===== src/rtl/delay_calc_pkg.sv =====
// rtl/delay_calc_pkg.sv - shared widths, sequencer states and operand bundle for the delay calculator
// Contents:
//   NW/AW/ASQW/EW/CW  field widths derived from the integer/fractional splits
//   seq_state_t       sequencer state encoding
//   calc_operands_t   operand registers presented to the calculator
//   idx_width()       element index width (never below 1 bit)
package delay_calc_pkg;

  localparam int N_DW_INTEGER        = 13;
  localparam int A_DW_INTEGER        = 3;
  localparam int ERROR_DW_INTEGER    = 14;
  localparam int INC_TERM_DW_INTEGER = 16;
  localparam int DW_FRACTIONAL       = 2;

  localparam int NW   = N_DW_INTEGER + DW_FRACTIONAL + 1;
  localparam int AW   = A_DW_INTEGER + DW_FRACTIONAL + 1;
  localparam int ASQW = 2 * A_DW_INTEGER + DW_FRACTIONAL + 1;
  localparam int EW   = ERROR_DW_INTEGER + DW_FRACTIONAL + 1;
  localparam int CW   = INC_TERM_DW_INTEGER + DW_FRACTIONAL + 1;

  typedef enum logic [2:0] {
    IDLE  = 3'd0,
    FETCH = 3'd1,
    ISSUE = 3'd2,
    WAIT  = 3'd3,
    EMIT  = 3'd4,
    DONE  = 3'd5
  } seq_state_t;

  typedef struct packed {
    logic        [NW-1:0]   n_prev;
    logic signed [AW-1:0]   a_prev;
    logic        [ASQW-1:0] a_prev_sq;
    logic signed [CW-1:0]   comp_term;
    logic signed [CW-1:0]   comp_term_prev;
    logic signed [EW-1:0]   error_prev;
  } calc_operands_t;

  function automatic int idx_width(input int n);
    return (n > 1) ? $clog2(n) : 1;
  endfunction

endpackage


===== src/rtl/seq_watchdog.sv =====
// rtl/seq_watchdog.sv - saturating cycle counter guarding the calculator response
// Ports:
//   clk, rst    clock, async active-high reset
//   i_clear     restart the count at zero
//   i_enable    count one cycle
//   o_expired   count has reached TIMEOUT_CYCLES-1
module seq_watchdog #(
  parameter int TIMEOUT_CYCLES = 64
) (
  input  logic clk,
  input  logic rst,
  input  logic i_clear,
  input  logic i_enable,
  output logic o_expired
);

  localparam int              CNTW  = $clog2(TIMEOUT_CYCLES);
  localparam logic [CNTW-1:0] LIMIT = CNTW'(TIMEOUT_CYCLES - 1);

  logic [CNTW-1:0] r_count;

  // Saturates at LIMIT so o_expired stays asserted until the next clear.
  always_ff @(posedge clk or posedge rst) begin
    if (rst) begin
      r_count <= '0;
    end else if (i_clear) begin
      r_count <= '0;
    end else if (i_enable && (r_count != LIMIT)) begin
      r_count <= r_count + CNTW'(1);
    end
  end

  assign o_expired = (r_count == LIMIT);

endmodule


===== src/rtl/delay_chain_sequencer.sv =====
// rtl/delay_chain_sequencer.sv - per-element initiator of the incremental delay calculator
// Ports:
//   clk, rst                         clock, async active-high reset
//   i_start, i_n_seed                scanline start pulse and starting delay
//   o_busy, o_done, o_timeout_err    scanline status (timeout_err sticky until next start)
//   i_ct_valid/o_ct_ready/i_ct_data  comparator-term input stream
//   o_calc_initiate, o_calc_*_prev,
//   o_calc_comp_term                 calculator request and held operands
//   i_calc_*_next, i_calc_ready      calculator results
//   o_dly_valid/i_dly_ready,
//   o_dly_data/o_dly_index/o_dly_last delay output stream
module delay_chain_sequencer
  import delay_calc_pkg::*;
#(
  parameter int  NUM_ELEMENTS   = 64,
  parameter int  TIMEOUT_CYCLES = 64,
  localparam int IW             = idx_width(NUM_ELEMENTS)
) (
  input  logic                   clk,
  input  logic                   rst,
  input  logic                   i_start,
  input  logic        [NW-1:0]   i_n_seed,
  output logic                   o_busy,
  output logic                   o_done,
  output logic                   o_timeout_err,
  input  logic                   i_ct_valid,
  output logic                   o_ct_ready,
  input  logic signed [CW-1:0]   i_ct_data,
  output logic                   o_calc_initiate,
  output logic        [NW-1:0]   o_calc_n_prev,
  output logic signed [AW-1:0]   o_calc_a_prev,
  output logic        [ASQW-1:0] o_calc_a_prev_sq,
  output logic signed [CW-1:0]   o_calc_comp_term,
  output logic signed [CW-1:0]   o_calc_comp_term_prev,
  output logic signed [EW-1:0]   o_calc_error_prev,
  input  logic        [NW-1:0]   i_calc_n_next,
  input  logic signed [AW-1:0]   i_calc_a_next,
  input  logic        [ASQW-1:0] i_calc_a_next_sq,
  input  logic signed [CW-1:0]   i_calc_comp_term_next,
  input  logic signed [EW-1:0]   i_calc_error_next,
  input  logic                   i_calc_ready,
  output logic                   o_dly_valid,
  input  logic                   i_dly_ready,
  output logic        [NW-1:0]   o_dly_data,
  output logic        [IW-1:0]   o_dly_index,
  output logic                   o_dly_last
);

  localparam logic [IW-1:0] LAST_IDX = IW'(NUM_ELEMENTS - 1);

  seq_state_t     r_state;
  calc_operands_t r_ops;
  logic [IW-1:0]  r_index;
  logic           r_first;
  logic           r_busy;
  logic           r_done;
  logic           r_timeout_err;
  logic           r_calc_initiate;
  logic           r_dly_valid;
  logic [NW-1:0]  r_dly_data;
  logic [IW-1:0]  r_dly_index;
  logic           r_dly_last;

  seq_state_t     w_state_next;
  calc_operands_t w_ops_next;
  logic [IW-1:0]  w_index_next;
  logic           w_first_next;
  logic           w_busy_next;
  logic           w_done_next;
  logic           w_timeout_err_next;
  logic           w_calc_initiate_next;
  logic           w_dly_valid_next;
  logic [NW-1:0]  w_dly_data_next;
  logic [IW-1:0]  w_dly_index_next;
  logic           w_dly_last_next;

  logic           w_wd_clear;
  logic           w_wd_enable;
  logic           w_wd_expired;

  // The count restarts while the request is issued, so the first WAIT cycle sees zero.
  assign w_wd_clear  = (r_state == ISSUE);
  assign w_wd_enable = (r_state == WAIT);

  seq_watchdog #(
    .TIMEOUT_CYCLES(TIMEOUT_CYCLES)
  ) u_watchdog (
    .clk      (clk),
    .rst      (rst),
    .i_clear  (w_wd_clear),
    .i_enable (w_wd_enable),
    .o_expired(w_wd_expired)
  );

  always_ff @(posedge clk or posedge rst) begin
    if (rst) begin
      r_state         <= IDLE;
      r_ops           <= '0;
      r_index         <= '0;
      r_first         <= 1'b0;
      r_busy          <= 1'b0;
      r_done          <= 1'b0;
      r_timeout_err   <= 1'b0;
      r_calc_initiate <= 1'b0;
      r_dly_valid     <= 1'b0;
      r_dly_data      <= '0;
      r_dly_index     <= '0;
      r_dly_last      <= 1'b0;
    end else begin
      r_state         <= w_state_next;
      r_ops           <= w_ops_next;
      r_index         <= w_index_next;
      r_first         <= w_first_next;
      r_busy          <= w_busy_next;
      r_done          <= w_done_next;
      r_timeout_err   <= w_timeout_err_next;
      r_calc_initiate <= w_calc_initiate_next;
      r_dly_valid     <= w_dly_valid_next;
      r_dly_data      <= w_dly_data_next;
      r_dly_index     <= w_dly_index_next;
      r_dly_last      <= w_dly_last_next;
    end
  end

  always_comb begin
    w_state_next         = r_state;
    w_ops_next           = r_ops;
    w_index_next         = r_index;
    w_first_next         = r_first;
    w_busy_next          = r_busy;
    w_done_next          = 1'b0;
    w_timeout_err_next   = r_timeout_err;
    w_calc_initiate_next = 1'b0;
    w_dly_valid_next     = r_dly_valid;
    w_dly_data_next      = r_dly_data;
    w_dly_index_next     = r_dly_index;
    w_dly_last_next      = r_dly_last;

    case (r_state)
      IDLE: begin
        if (i_start) begin
          w_state_next          = FETCH;
          w_ops_next.n_prev     = i_n_seed;
          w_ops_next.a_prev     = '0;
          w_ops_next.a_prev_sq  = '0;
          w_ops_next.error_prev = '0;
          w_index_next          = '0;
          w_first_next          = 1'b1;
          w_timeout_err_next    = 1'b0;
          w_busy_next           = 1'b1;
        end
      end

      FETCH: begin
        // ct_ready is decoded from FETCH, so ct_valid alone completes the handshake.
        if (i_ct_valid) begin
          w_ops_next.comp_term = i_ct_data;
          // The first element has no predecessor; it is its own previous term.
          if (r_first) begin
            w_ops_next.comp_term_prev = i_ct_data;
          end
          w_state_next         = ISSUE;
          w_calc_initiate_next = !i_calc_ready;
        end
      end

      ISSUE: begin
        // Initiate is registered: it is high this cycle only if calc_ready was low
        // last cycle, otherwise keep waiting for the calculator to drop its old result.
        if (r_calc_initiate) begin
          w_state_next = WAIT;
        end else begin
          w_calc_initiate_next = !i_calc_ready;
        end
      end

      WAIT: begin
        if (i_calc_ready) begin
          w_ops_next.n_prev         = i_calc_n_next;
          w_ops_next.a_prev         = i_calc_a_next;
          w_ops_next.a_prev_sq      = i_calc_a_next_sq;
          w_ops_next.error_prev     = i_calc_error_next;
          w_ops_next.comp_term_prev = i_calc_comp_term_next;
          w_first_next              = 1'b0;
          w_state_next              = EMIT;
          w_dly_valid_next          = 1'b1;
          w_dly_data_next           = i_calc_n_next;
          w_dly_index_next          = r_index;
          w_dly_last_next           = (r_index == LAST_IDX);
        end else if (w_wd_expired) begin
          w_timeout_err_next = 1'b1;
          w_state_next       = DONE;
          w_done_next        = 1'b1;
        end
      end

      EMIT: begin
        if (i_dly_ready) begin
          w_dly_valid_next = 1'b0;
          if (r_dly_last) begin
            w_state_next = DONE;
            w_done_next  = 1'b1;
          end else begin
            w_index_next = r_index + IW'(1);
            w_state_next = FETCH;
          end
        end
      end

      DONE: begin
        w_state_next = IDLE;
        w_busy_next  = 1'b0;
      end

      default: begin
        w_state_next = IDLE;
      end
    endcase
  end

  assign o_ct_ready            = (r_state == FETCH);
  assign o_busy                = r_busy;
  assign o_done                = r_done;
  assign o_timeout_err         = r_timeout_err;
  assign o_calc_initiate       = r_calc_initiate;
  assign o_calc_n_prev         = r_ops.n_prev;
  assign o_calc_a_prev         = r_ops.a_prev;
  assign o_calc_a_prev_sq      = r_ops.a_prev_sq;
  assign o_calc_comp_term      = r_ops.comp_term;
  assign o_calc_comp_term_prev = r_ops.comp_term_prev;
  assign o_calc_error_prev     = r_ops.error_prev;
  assign o_dly_valid           = r_dly_valid;
  assign o_dly_data            = r_dly_data;
  assign o_dly_index           = r_dly_index;
  assign o_dly_last            = r_dly_last;

endmodule


===== config.mk =====
export PLATFORM = ihp-sg13g2
export DESIGN_NAME = delay_chain_sequencer
export DESIGN_NICKNAME = d
export VERILOG_FILES = /design/src/rtl/delay_calc_pkg.sv /design/src/rtl/seq_watchdog.sv /design/src/rtl/delay_chain_sequencer.sv
export SDC_FILE = /design/constraint.sdc
export NUM_CORES = 1
export LEC_CHECK = 0
export ABC_AREA = 0
export BUFFER_PORTS_ARGS = -buffer_cell sg13g2_buf_2
export CAP_MARGIN = 40
export CELL_PAD_IN_SITES_DETAIL_PLACEMENT = 0
export CELL_PAD_IN_SITES_GLOBAL_PLACEMENT = 1
export CORE_MARGIN = 17
export CORE_UTILIZATION = 42
export CTS_CLUSTER_DIAMETER = 200
export CTS_CLUSTER_SIZE = 7
export DETAILED_ROUTE_END_ITERATION = 16
export GPL_TIMING_DRIVEN = 1
export PLACE_DENSITY_LB_ADDON = 0.1
export SLEW_MARGIN = 10
export SYNTH_ARGS = -nofsm -noshare
export SYNTH_HDL_FRONTEND = slang
export SYNTH_SLANG_ARGS = --single-unit

===== constraint.sdc =====
create_clock -name clk -period 3 [get_ports clk]
set_input_delay 0.3 -clock clk [delete_from_list [all_inputs] [get_ports clk]]
set_output_delay 0.3 -clock clk [all_outputs]
set_load 0.02 [all_outputs]

==> results of run 1 <==
worst register-to-register path, stage by stage, from the launching register on:
cell and delay, ns:
dfrbpq_1 0.25, buf_1 0.18, nand3_1 0.13, a21oi_2 0.27, buf_2 0.23, buf_2 0.17
buf_1 0.24, mux2_1 0.22
state kept, by name, indices dropped and copies added (netlist names):
signal                 cells
r_index                    6
o_dly_index                6
o_calc_comp_term_prev     19
r_first                    1
o_calc_comp_term          19
o_calc_initiate            1
o_calc_n_prev             16
r_state                    3
o_timeout_err              1
o_dly_last                 1
o_calc_a_prev_sq           9
o_dly_data                16
o_calc_error_prev         17
o_calc_a_prev              6
o_dly_valid                1
o_busy                     1
u_watchdog.r_count         6
o_done                     1
report_power, final:
part | switching (mW) | total (mW) | internal (mW)
Sequential | 0.295 | 3.70 | 3.40
Combinational | 1.17 | 2.35 | 1.17
Clock | 0.623 | 2.20 | 1.58
Total | 2.09 | 8.24 | 6.15
per-layer routing:
layer	part of all wire, %	wire, um
Metal3	48	11660
Metal2	51	12420
Metal5	0	0
Metal4	0.68	164
kinds of logic after synthesis:
kind of cell | count (synthesis) | synth area share [%]
AO/OA/AOI/OAI | 45 | 4.231
buffers and inverters | 42 | 4.401
flip-flops | 130 | 59.19
multiplexers | 144 | 24.28
AND/OR/NAND/NOR | 92 | 7.892
through the flow:
stage | instances | worst slack [ns]
floorplan | 453 | 0.2698
global placement | 698 | 1.279
detailed placement | 698 | 1.210
CTS | 749 | 1.207
global route | 749 | 1.062
finish | 749 | 1.202
worst min path at each step:
stage | start | end | cells past startpoint
final | i_calc_n_next[9] | o_dly_data[9]$_DFFE_PP0P_ | 2
after global routing | i_calc_n_next[5] | o_dly_data[5]$_DFFE_PP0P_ | 2
after CTS | i_ct_data[9] | o_calc_comp_term[9]$_DFFE_PP0P_ | 2
after detailed placement | o_timeout_err$_DFFE_PP0P_ | o_timeout_err$_DFFE_PP0P_ | 2
after global placement | u_watchdog.r_count[3]$_DFFE_PP0P_ | u_watchdog.r_count[3]$_DFFE_PP0P_ | 2
after floorplan | u_watchdog.r_count[3]$_DFFE_PP0P_ | u_watchdog.r_count[3]$_DFFE_PP0P_ | 2
cell usage in the layout, fill, tap and decap left out, drive strengths merged:
master / instances
mux2: 144
a21oi: 12
nand3: 9
nand4: 3
nor2b: 3
nor3: 4
and2: 35
nand2: 11
or2: 2
dfrbpq: 130
a221oi: 2
nand2b: 4
o21ai: 20
inv: 16
and3: 2
a22oi: 5
buf: 322
or3: 1
nor2: 13
or4: 1
nand3b: 2
a21o: 6
nor4: 2
cell type report:
cell class | instances | share of cell area [%]
Sequential cell | 130 | 44.64
Inverter | 14 | 0.5469
Clock inverter | 2 | 0.07631
Timing Repair Buffer | 273 | 16.74
Clock buffer | 49 | 10.54
Multi-Input combinational cell | 281 | 27.46
synth_stat cells, drive strengths merged (5+ instances only):
| library cell | n | area, sq um |
|---|---|---|
| mux2 | 144 | 2613 |
| nand3 | 9 | 81.65 |
| nand2 | 11 | 83.46 |
| a21o | 6 | 76.20 |
| o21ai | 20 | 181.4 |
| dfrbpq | 130 | 6369 |
| a21oi | 12 | 114.3 |
| a22oi | 5 | 54.24 |
| nor2 | 13 | 105.2 |
| and2 | 35 | 317.5 |
| buf | 28 | 395.5 |
| inv | 14 | 78.02 |
==> metrics.cfg, run 1 <==
[clocking]
cts_tree = done
clock_latency_ns = 0.36
hold_buffers = 0
numCtsBuffers = 49
h-tree-depth = 5
cts_sinks = 130
root_buffer = buf_8
cts_setup_buffers = 0
clk_pin_slew_ns = 0.02
cts_resized = 0
cts_buffer_depth = 3

[yosys]
synth_top_flop_cell = dfrbpq_1
syn_avg_cell_area_sq_um = 23.75
ys_ff_latch = 130
seq_area_frac_synth_pct = 59.19
synth_cell_types = 31
netlist_area_sq_um = 10760
yosys_warnings = 1
synth_cells = 453
syn_nets = 561

[critical_path]
rrSetupSlack_ns = 1.20
path_delay_family = buffers and inverters
crit_path_end_kind = flip-flop
worstPathCellList = buf_1 -> nand3_1 -> a21oi_2 -> buf_2 -> buf_2 -> buf_1 -> mux2_1
worst-path-buf-inv = 4
reg2reg_depth = 7
crit_type = reg2reg
crit_path_start = r_state[1]$_DFFE_PP0P_
cp.required_ns = 3.24
regToRegEndpoint = o_calc_a_prev[1]$_DFFE_PP0P_
critPathMaxStageDelay_ns = 0.27
rr_startpoint = r_state[1]$_DFFE_PP0P_
cp_slowest_cell = a21oi_2
start_kind = flip-flop
crit_end = o_calc_a_prev[1]$_DFFE_PP0P_
cp_max_fo = 8
crit_cells = 7
worstPathArrival_ns = 2.04

[run]
drv_cap = 0

[placement]
gp_congestion = 0.5782
port_buffers = 222
postPlaceCellArea_sq_um = 12750
hpwl_mm = 19.28

[min_path]
hold_class = in2reg

[timing]
relSlewSlack_pct = 75.42
hold_viol_final = 0
timing.hold.ws_ns = 0.1380
finalCritPeriodShare_pct = 59.94
fin_crit_ns = 1.798
drv_slew = 0
worst_pin_slew_ns = 0.6162
max_freq_ghz = 0.5561
tns_ns = 0
setup_viol = 0
rsz0062_at_grt = no
skew_ns = 0.005071
drv_fanout = 1

[global_route]
grt_use_metal3_pct = 14.60
first_global_vias = 4889
gr-total-overflow = 0
top_usage_layer = Metal2
use_metal4_pct = 0
grt_pass1_wl_mm = 35.80
grt.metal2_usage_pct = 19.67
grt_util_all_layers_pct = 8.445
antenna_found_initial = 0
grt_max_degree = 17

[route]
wl_per_cell_um = 32.37
drt_wl_total_mm = 24.25
drt-initial-drc-count = 218
ant_nets = 0
remaining_drc_errors = 0
vias = 4353
dr.pass1.iters = 4
vias_per_cell = 5.812

[die]
core_sq_um = 24700
ios = 223
tap-cell-count = 0
start_util_pct = 43.56
rows = 41
design.die.area_sq_um = 37660
fp.dieH_um = 194.1
die_x_um = 194.1

[pwr]
finalPower_mw = 8.245
p_per_area_nw_per_um2 = 577.9
peakVddDrop_mv = 8.278
total_leakage_power_nw = 766.5

[cells_and_area]
drive_gt1_share_pct = 37.38
finalInstanceArea_sq_um = 14270
diodes = 0
area.sequential_sq_um = 6369
final_util_pct = 57.77
fillers = 1284
area_growth_pct = 32.60
multi_input_comb_area_sq_um = 3917
final_nets = 857

[run_status]
outcome = finished with violations
violations = fanout limit

Note: power is estimated with default switching activity, not from simulation.
==> run 2, diff against run 1 <==
CORE_UTILIZATION = 38   (was 42)
clock period = 1.6 ns   (was 3 ns; I/O delays follow)
==> metrics.cfg, run 2 (synthesized netlist as in run 1, its figures left out) <==
[timing]
fin_crit_ns = 1.355  ; -0.4433 ns
finalCritPeriodShare_pct = 84.68  ; +25 points
tns_ns = 0  ; unchanged
max_freq_ghz = 0.7381  ; +33%
relSlewSlack_pct = 87.60  ; +12 points
worst_pin_slew_ns = 0.3108  ; -0.3054 ns
rsz0062_at_grt = no
drv_slew = 0  ; unchanged
drv_fanout = 1  ; unchanged
hold_viol_final = 0  ; unchanged
skew_ns = 0.01916  ; +0.01409 ns
setup_viol = 0  ; unchanged
setup_ws_ns = 0.2451  ; -0.9567 ns

[global_route]
antenna_found_initial = 0  ; unchanged
first_global_vias = 5064  ; +3.6%
grt_util_all_layers_pct = 8.439  ; about the same
grt.metal2_usage_pct = 20.39  ; +0.71 points
use_metal4_pct = 0.2057  ; +0.21 points
grt_max_degree = 17  ; unchanged
grt_pass1_wl_mm = 38.58  ; +7.8%
grt_use_metal3_pct = 13.90  ; -0.69 points
gr-total-overflow = 0  ; unchanged
top_usage_layer = Metal2

[critical_path]
start_kind = flip-flop
path_delay_family = simple AND/OR/NAND/NOR gates
cp_slowest_cell = nand4_1
cp_max_fo = 8  ; unchanged
worstPathCellList = buf_1 -> nor2_2 -> buf_1 -> nand4_1 -> nor4_2 -> a21o_1
worst-path-buf-inv = 2  ; -2
crit_path_frequent_cell = buf_1
crit_path_end_kind = flip-flop
crit_type = reg2reg
critPathMaxStageDelay_ns = 0.33  ; +0.06 ns
worstPathArrival_ns = 1.61  ; -0.43 ns
cp.required_ns = 1.85  ; -1.39 ns

[clocking]
cts_tree = done
clock_latency_ns = 0.38  ; +0.02 ns
root_buffer = buf_8
numCtsBuffers = 49  ; unchanged
h-tree-depth = 5  ; unchanged
cts_resized = 0  ; unchanged
cts_buffer_depth = 3  ; unchanged
clk_pin_slew_ns = 0.02  ; about the same
cts_sinks = 130  ; unchanged

[run_status]
outcome = finished with violations
violations = fanout limit

[die]
core_sq_um = 27860  ; +13%
die_x_um = 202.3  ; +4.2%
design.die.area_sq_um = 40910  ; +8.6%
start_util_pct = 38.62  ; -4.9 points
fp.dieH_um = 202.3  ; +4.2%
rows = 44  ; +7.3%
ios = 223  ; unchanged
tap-cell-count = 0  ; unchanged

[cells_and_area]
finalInstanceArea_sq_um = 15180  ; +6.4%
area_growth_pct = 41.06
final_cells = 807  ; +7.7%
final_common_cell = buf_2
diodes = 0  ; unchanged
final_nets = 915  ; +6.8%
drive_gt1_share_pct = 36.31  ; -1.1 points
layout_common_cells = 232 x buf_2, 144 x mux2_1, 130 x dfrbpq_1

[placement]
pre_cts_ws_ns = 0.2711  ; -0.9390 ns
hpwl_mm = 20.28  ; +5.2%
postPlaceCellArea_sq_um = 12910  ; +1.3%
dp_cells = 710  ; +1.7%
port_buffers = 222  ; unchanged
gp_congestion = 0.5795  ; +0.22%

[run]
drv_cap = 0  ; unchanged

[route]
drt_wl_total_mm = 25.86  ; +6.7%
wl_per_cell_um = 32.05  ; -1.0%
ant_nets = 0  ; unchanged
remaining_drc_errors = 0  ; unchanged
drt-initial-drc-count = 179  ; -18%
dr.pass1.iters = 4  ; unchanged
wl_metal2_mm = 13.60  ; +9.6%
vias = 4559  ; +4.7%
vias_per_cell = 5.649  ; -2.8%
wl_metal3_mm = 12.02  ; +3.1%
wl_metal4_um = 239  ; +46%

[pwr]
total_leakage_power_nw = 929.1  ; +21%
peakVddDrop_mv = 9.520  ; +15%
p_per_area_nw_per_um2 = 1033  ; +79%
finalPower_mw = 15.68  ; +90%

[min_path]
hold_class = in2reg

==> run 2: worst reg2reg max path, delay by kind of cell (launching register included) <==
family	cells	stage delay, ns
AOI/OAI and AO/OA	1	0.11
buffers and inverters	2	0.33
DFF	1	0.20
and+or+nand+nor	3	0.61
==> run 2: worst paths after layout <==
path	slack, ns	cells after the start	startpoint	endpoint
worst min-delay path	0.02	3	i_dly_ready	o_done$_DFF_PP0_
worst max register to register	0.25	6	r_state[0]$_DFFE_PP0P_	r_index[4]$_DFFE_PP0P_
min in group asynchronous	0.17	3	rst	o_calc_comp_term[9]$_DFFE_PP0P_
max in group asynchronous	0.93	4	rst	o_busy$_DFFE_PP0P_
worst max-delay path	0.25	6	r_state[0]$_DFFE_PP0P_	r_index[4]$_DFFE_PP0P_
worst min register to register	0.29	2	o_timeout_err$_DFFE_PP0P_	o_timeout_err$_DFFE_PP0P_
==> run 2: through the flow <==
step | hold WS, ns | utilization [%]
floorplan | 0.2636 | -
global placement | 0.2776 | 46.34
detailed placement | 0.2764 | 46.34
CTS | 0.007143 | 53.83
global route | 0.01015 | 54.47
finish | 0.01995 | 54.47
==> run 2: report_power, final <==
group / switching [mW] / internal [mW]
clock: 1.20 / 2.96
combinational: 2.27 / 2.33
sequential: 0.539 / 6.38
==> run 2: timing repair <==
action | 4_1_cts | 5_1_grt
setup buffers | 0 | 0
hold buffers | 35 | 11
hold endpoints to repair | 35 | 11
==> run 2: final cells by class <==
type	instances	area, sq um
clock buffers	49	1504
flip-flops and latches	130	6369
clock inverters	2	10.89
fillers	1471	12680
multi-input cells	281	3917
inverters	14	79.83
repair buffers	331	3297
==> run 2: per-layer routing <==
| layer | part of all wire, % | up-vias |
|---|---|---|
| Metal1 | - | 2409 |
| Metal3 | 46 | 32 |
| Metal2 | 53 | 2118 |
| Metal5 | 0 | - |
| Metal4 | 0.92 | 0 |
==> run 3, diff against run 2 <==
CORE_UTILIZATION = 42   (was 38)
clock period = 1.33 ns   (was 1.6 ns; I/O delays follow)
==> metrics.cfg, run 3 (synthesized netlist as in run 1, its figures left out) <==
[timing]
max_freq_ghz = 0.8048  ; +9.0%
skew_ns = 0.006754  ; -0.01241 ns
drv_fanout = 1  ; unchanged
drv_slew = 0  ; unchanged
finalCritPeriodShare_pct = 93.43  ; +8.8 points
timing.hold.ws_ns = 0.02214  ; +0.002189 ns
hold_viol_final = 0  ; unchanged
tns_ns = 0  ; unchanged
setup_viol = 0  ; unchanged
fin_crit_ns = 1.243  ; -0.1123 ns
rsz0062_at_grt = no
relSlewSlack_pct = 89.48  ; +1.9 points
worst_pin_slew_ns = 0.2639  ; -0.04693 ns

[pwr]
power.share.switching_pct = 25.26  ; -0.30 points
p_per_area_nw_per_um2 = 1239  ; +20%
p_clk_share_pct = 26.4  ; about the same
combPwrFrac_pct = 29.6  ; +0.2 points
total_leakage_power_nw = 727.2  ; -22%
p_int_mw = 14.13  ; +21%
peakVddDrop_mv = 15.28  ; +61%
power_frac_seq_pct = 44.0  ; about the same
p_sw_mw = 4.777  ; +19%

[critical_path]
cp.required_ns = 1.57  ; -0.28 ns
worst-path-buf-inv = 3  ; +1
crit_path_frequent_cell = buf_1
critPathMaxStageDelay_ns = 0.23  ; -0.10 ns
cp_slowest_cell = dfrbpq_1
crit_path_end_kind = flip-flop
worstPathCellList = buf_1 -> nand3_1 -> a21oi_2 -> buf_2 -> buf_1 -> mux2_1
path_delay_family = buffers and inverters
cp_max_fo = 6  ; -2
start_kind = flip-flop
crit_type = reg2reg
worstPathArrival_ns = 1.49  ; -0.12 ns

[cells_and_area]
area_growth_pct = 41.87
diodes = 0  ; unchanged
final_nets = 919  ; +0.44%
final_common_cell = buf_2
layout_common_cells = 238 x buf_2, 144 x mux2_1, 129 x dfrbpq_1
finalInstanceArea_sq_um = 15260  ; +0.57%
drive_gt1_share_pct = 37.85  ; +1.5 points

[placement]
port_buffers = 222  ; unchanged
postPlaceCellArea_sq_um = 13050  ; +1.0%
gp_congestion = 0.5601  ; -3.3%
hpwl_mm = 19.43  ; -4.2%

[die]
rows = 41  ; -6.8%
core_sq_um = 24700  ; -11%
die_x_um = 194.1  ; -4.1%
tap-cell-count = 0  ; unchanged
design.die.area_sq_um = 37660  ; -8.0%
fp.dieH_um = 194.1  ; -4.1%
start_util_pct = 43.56  ; +4.9 points
ios = 223  ; unchanged

[global_route]
gr-total-overflow = 0  ; unchanged
antenna_found_initial = 0  ; unchanged
first_global_vias = 5250  ; +3.7%
grt_max_degree = 17  ; unchanged
grt_util_all_layers_pct = 8.819  ; +0.38 points
grt_pass1_wl_mm = 37.28  ; -3.4%

[route]
wl_metal2_mm = 12.79  ; -5.9%
drt_wl_total_mm = 25.03  ; -3.2%
wl_metal4_um = 260  ; +8.8%
drt-initial-drc-count = 174  ; -2.8%
vias_per_cell = 5.642  ; -0.12%
vias = 4576  ; +0.37%
routed.top_layer = Metal5
ant_nets = 0  ; unchanged
dr.pass1.iters = 4  ; unchanged
remaining_drc_errors = 0  ; unchanged
wl_metal3_mm = 11.97  ; -0.43%
wl_per_cell_um = 30.87  ; -3.7%

[clocking]
numCtsBuffers = 49  ; unchanged
cts_setup_buffers = 0  ; unchanged
root_buffer = buf_8
clock_latency_ns = 0.37  ; about the same
h-tree-depth = 5  ; unchanged
cts_tree = done
cts_sinks = 130  ; unchanged
cts_buffer_depth = 3  ; unchanged
clk_pin_slew_ns = 0.02  ; about the same

[run_status]
outcome = finished with violations
violations = fanout limit

[min_path]
hold_class = in2reg

[run]
drv_cap = 0  ; unchanged

## run 3: worst paths after layout
check | startpoint | to | slack (ns) | depth (start not counted)
worst max-delay path | r_state[1]$_DFFE_PP0P_ | o_calc_error_prev[2]$_DFFE_PP0P_ | 0.09 | 6
worst min-delay path | i_calc_a_next[4] | o_calc_a_prev[4]$_DFFE_PP0P_ | 0.02 | 3
worst max register to register | r_state[1]$_DFFE_PP0P_ | o_calc_error_prev[2]$_DFFE_PP0P_ | 0.09 | 6
worst min register to register | u_watchdog.r_count[3]$_DFFE_PP0P_ | u_watchdog.r_count[3]$_DFFE_PP0P_ | 0.29 | 2
max in group asynchronous | rst | o_calc_comp_term_prev[7]$_DFFE_PP0P_ | 0.80 | 4
min in group asynchronous | rst | o_calc_error_prev[4]$_DFFE_PP0P_ | 0.09 | 3
## run 3: through the flow
| stage | power, mW | setup WS (ns) | cells | util (%) |
|---|---|---|---|---|
| floorplan | 11.87 | 0.09218 | 453 | - |
| global placement | 13.87 | 0.1050 | 717 | 52.82 |
| detailed placement | 13.92 | 0.1105 | 717 | 52.82 |
| CTS | 19.04 | 0.07639 | 809 | 61.67 |
| global route | 19.71 | 0.006851 | 811 | 61.81 |
| finish | 18.91 | 0.08740 | 811 | 61.81 |
## run 3: layer usage
layer,vias up,global-route usage [%]
Metal1,2415,-
Metal2,2115,21.00
Metal3,44,14.89
Metal4,2,0
Metal5,-,0
## run 3: timing repair
| item | in CTS | in global routing |
|---|---|---|
| endpoints found under the hold margin | 41 | 2 |
| setup endpoints to repair | 0 | 6 |
| resized for setup | 0 | 1 |
| hold buffers | 41 | 2 |
## run 3: final cells by class
class	count	area [sq um]
Clock buffer	49	1504
Clock inverter	2	10.89
Multi-Input combinational cell	281	3917
Sequential cell	130	6370
Fill cell	1208	9433
Timing Repair Buffer	335	3378
Inverter	14	83.46
## run 3: tightest hold or removal path, delay by kind of cell
kind          cells  cell delay, ns
mux               1            0.10
simple gates      1            0.06
buf+inv           1            0.05
## run 3: power by group through the flow
stage / Clock [mW] / Sequential, mW / Combinational [mW]
floorplan: 0 / 9.04 / 2.84
global placement: 0 / 8.35 / 5.52
CTS: 5.04 / 8.34 / 5.66
global route: 5.24 / 8.47 / 6.00
detailed placement: 0 / 8.36 / 5.57
finish: 4.99 / 8.32 / 5.60
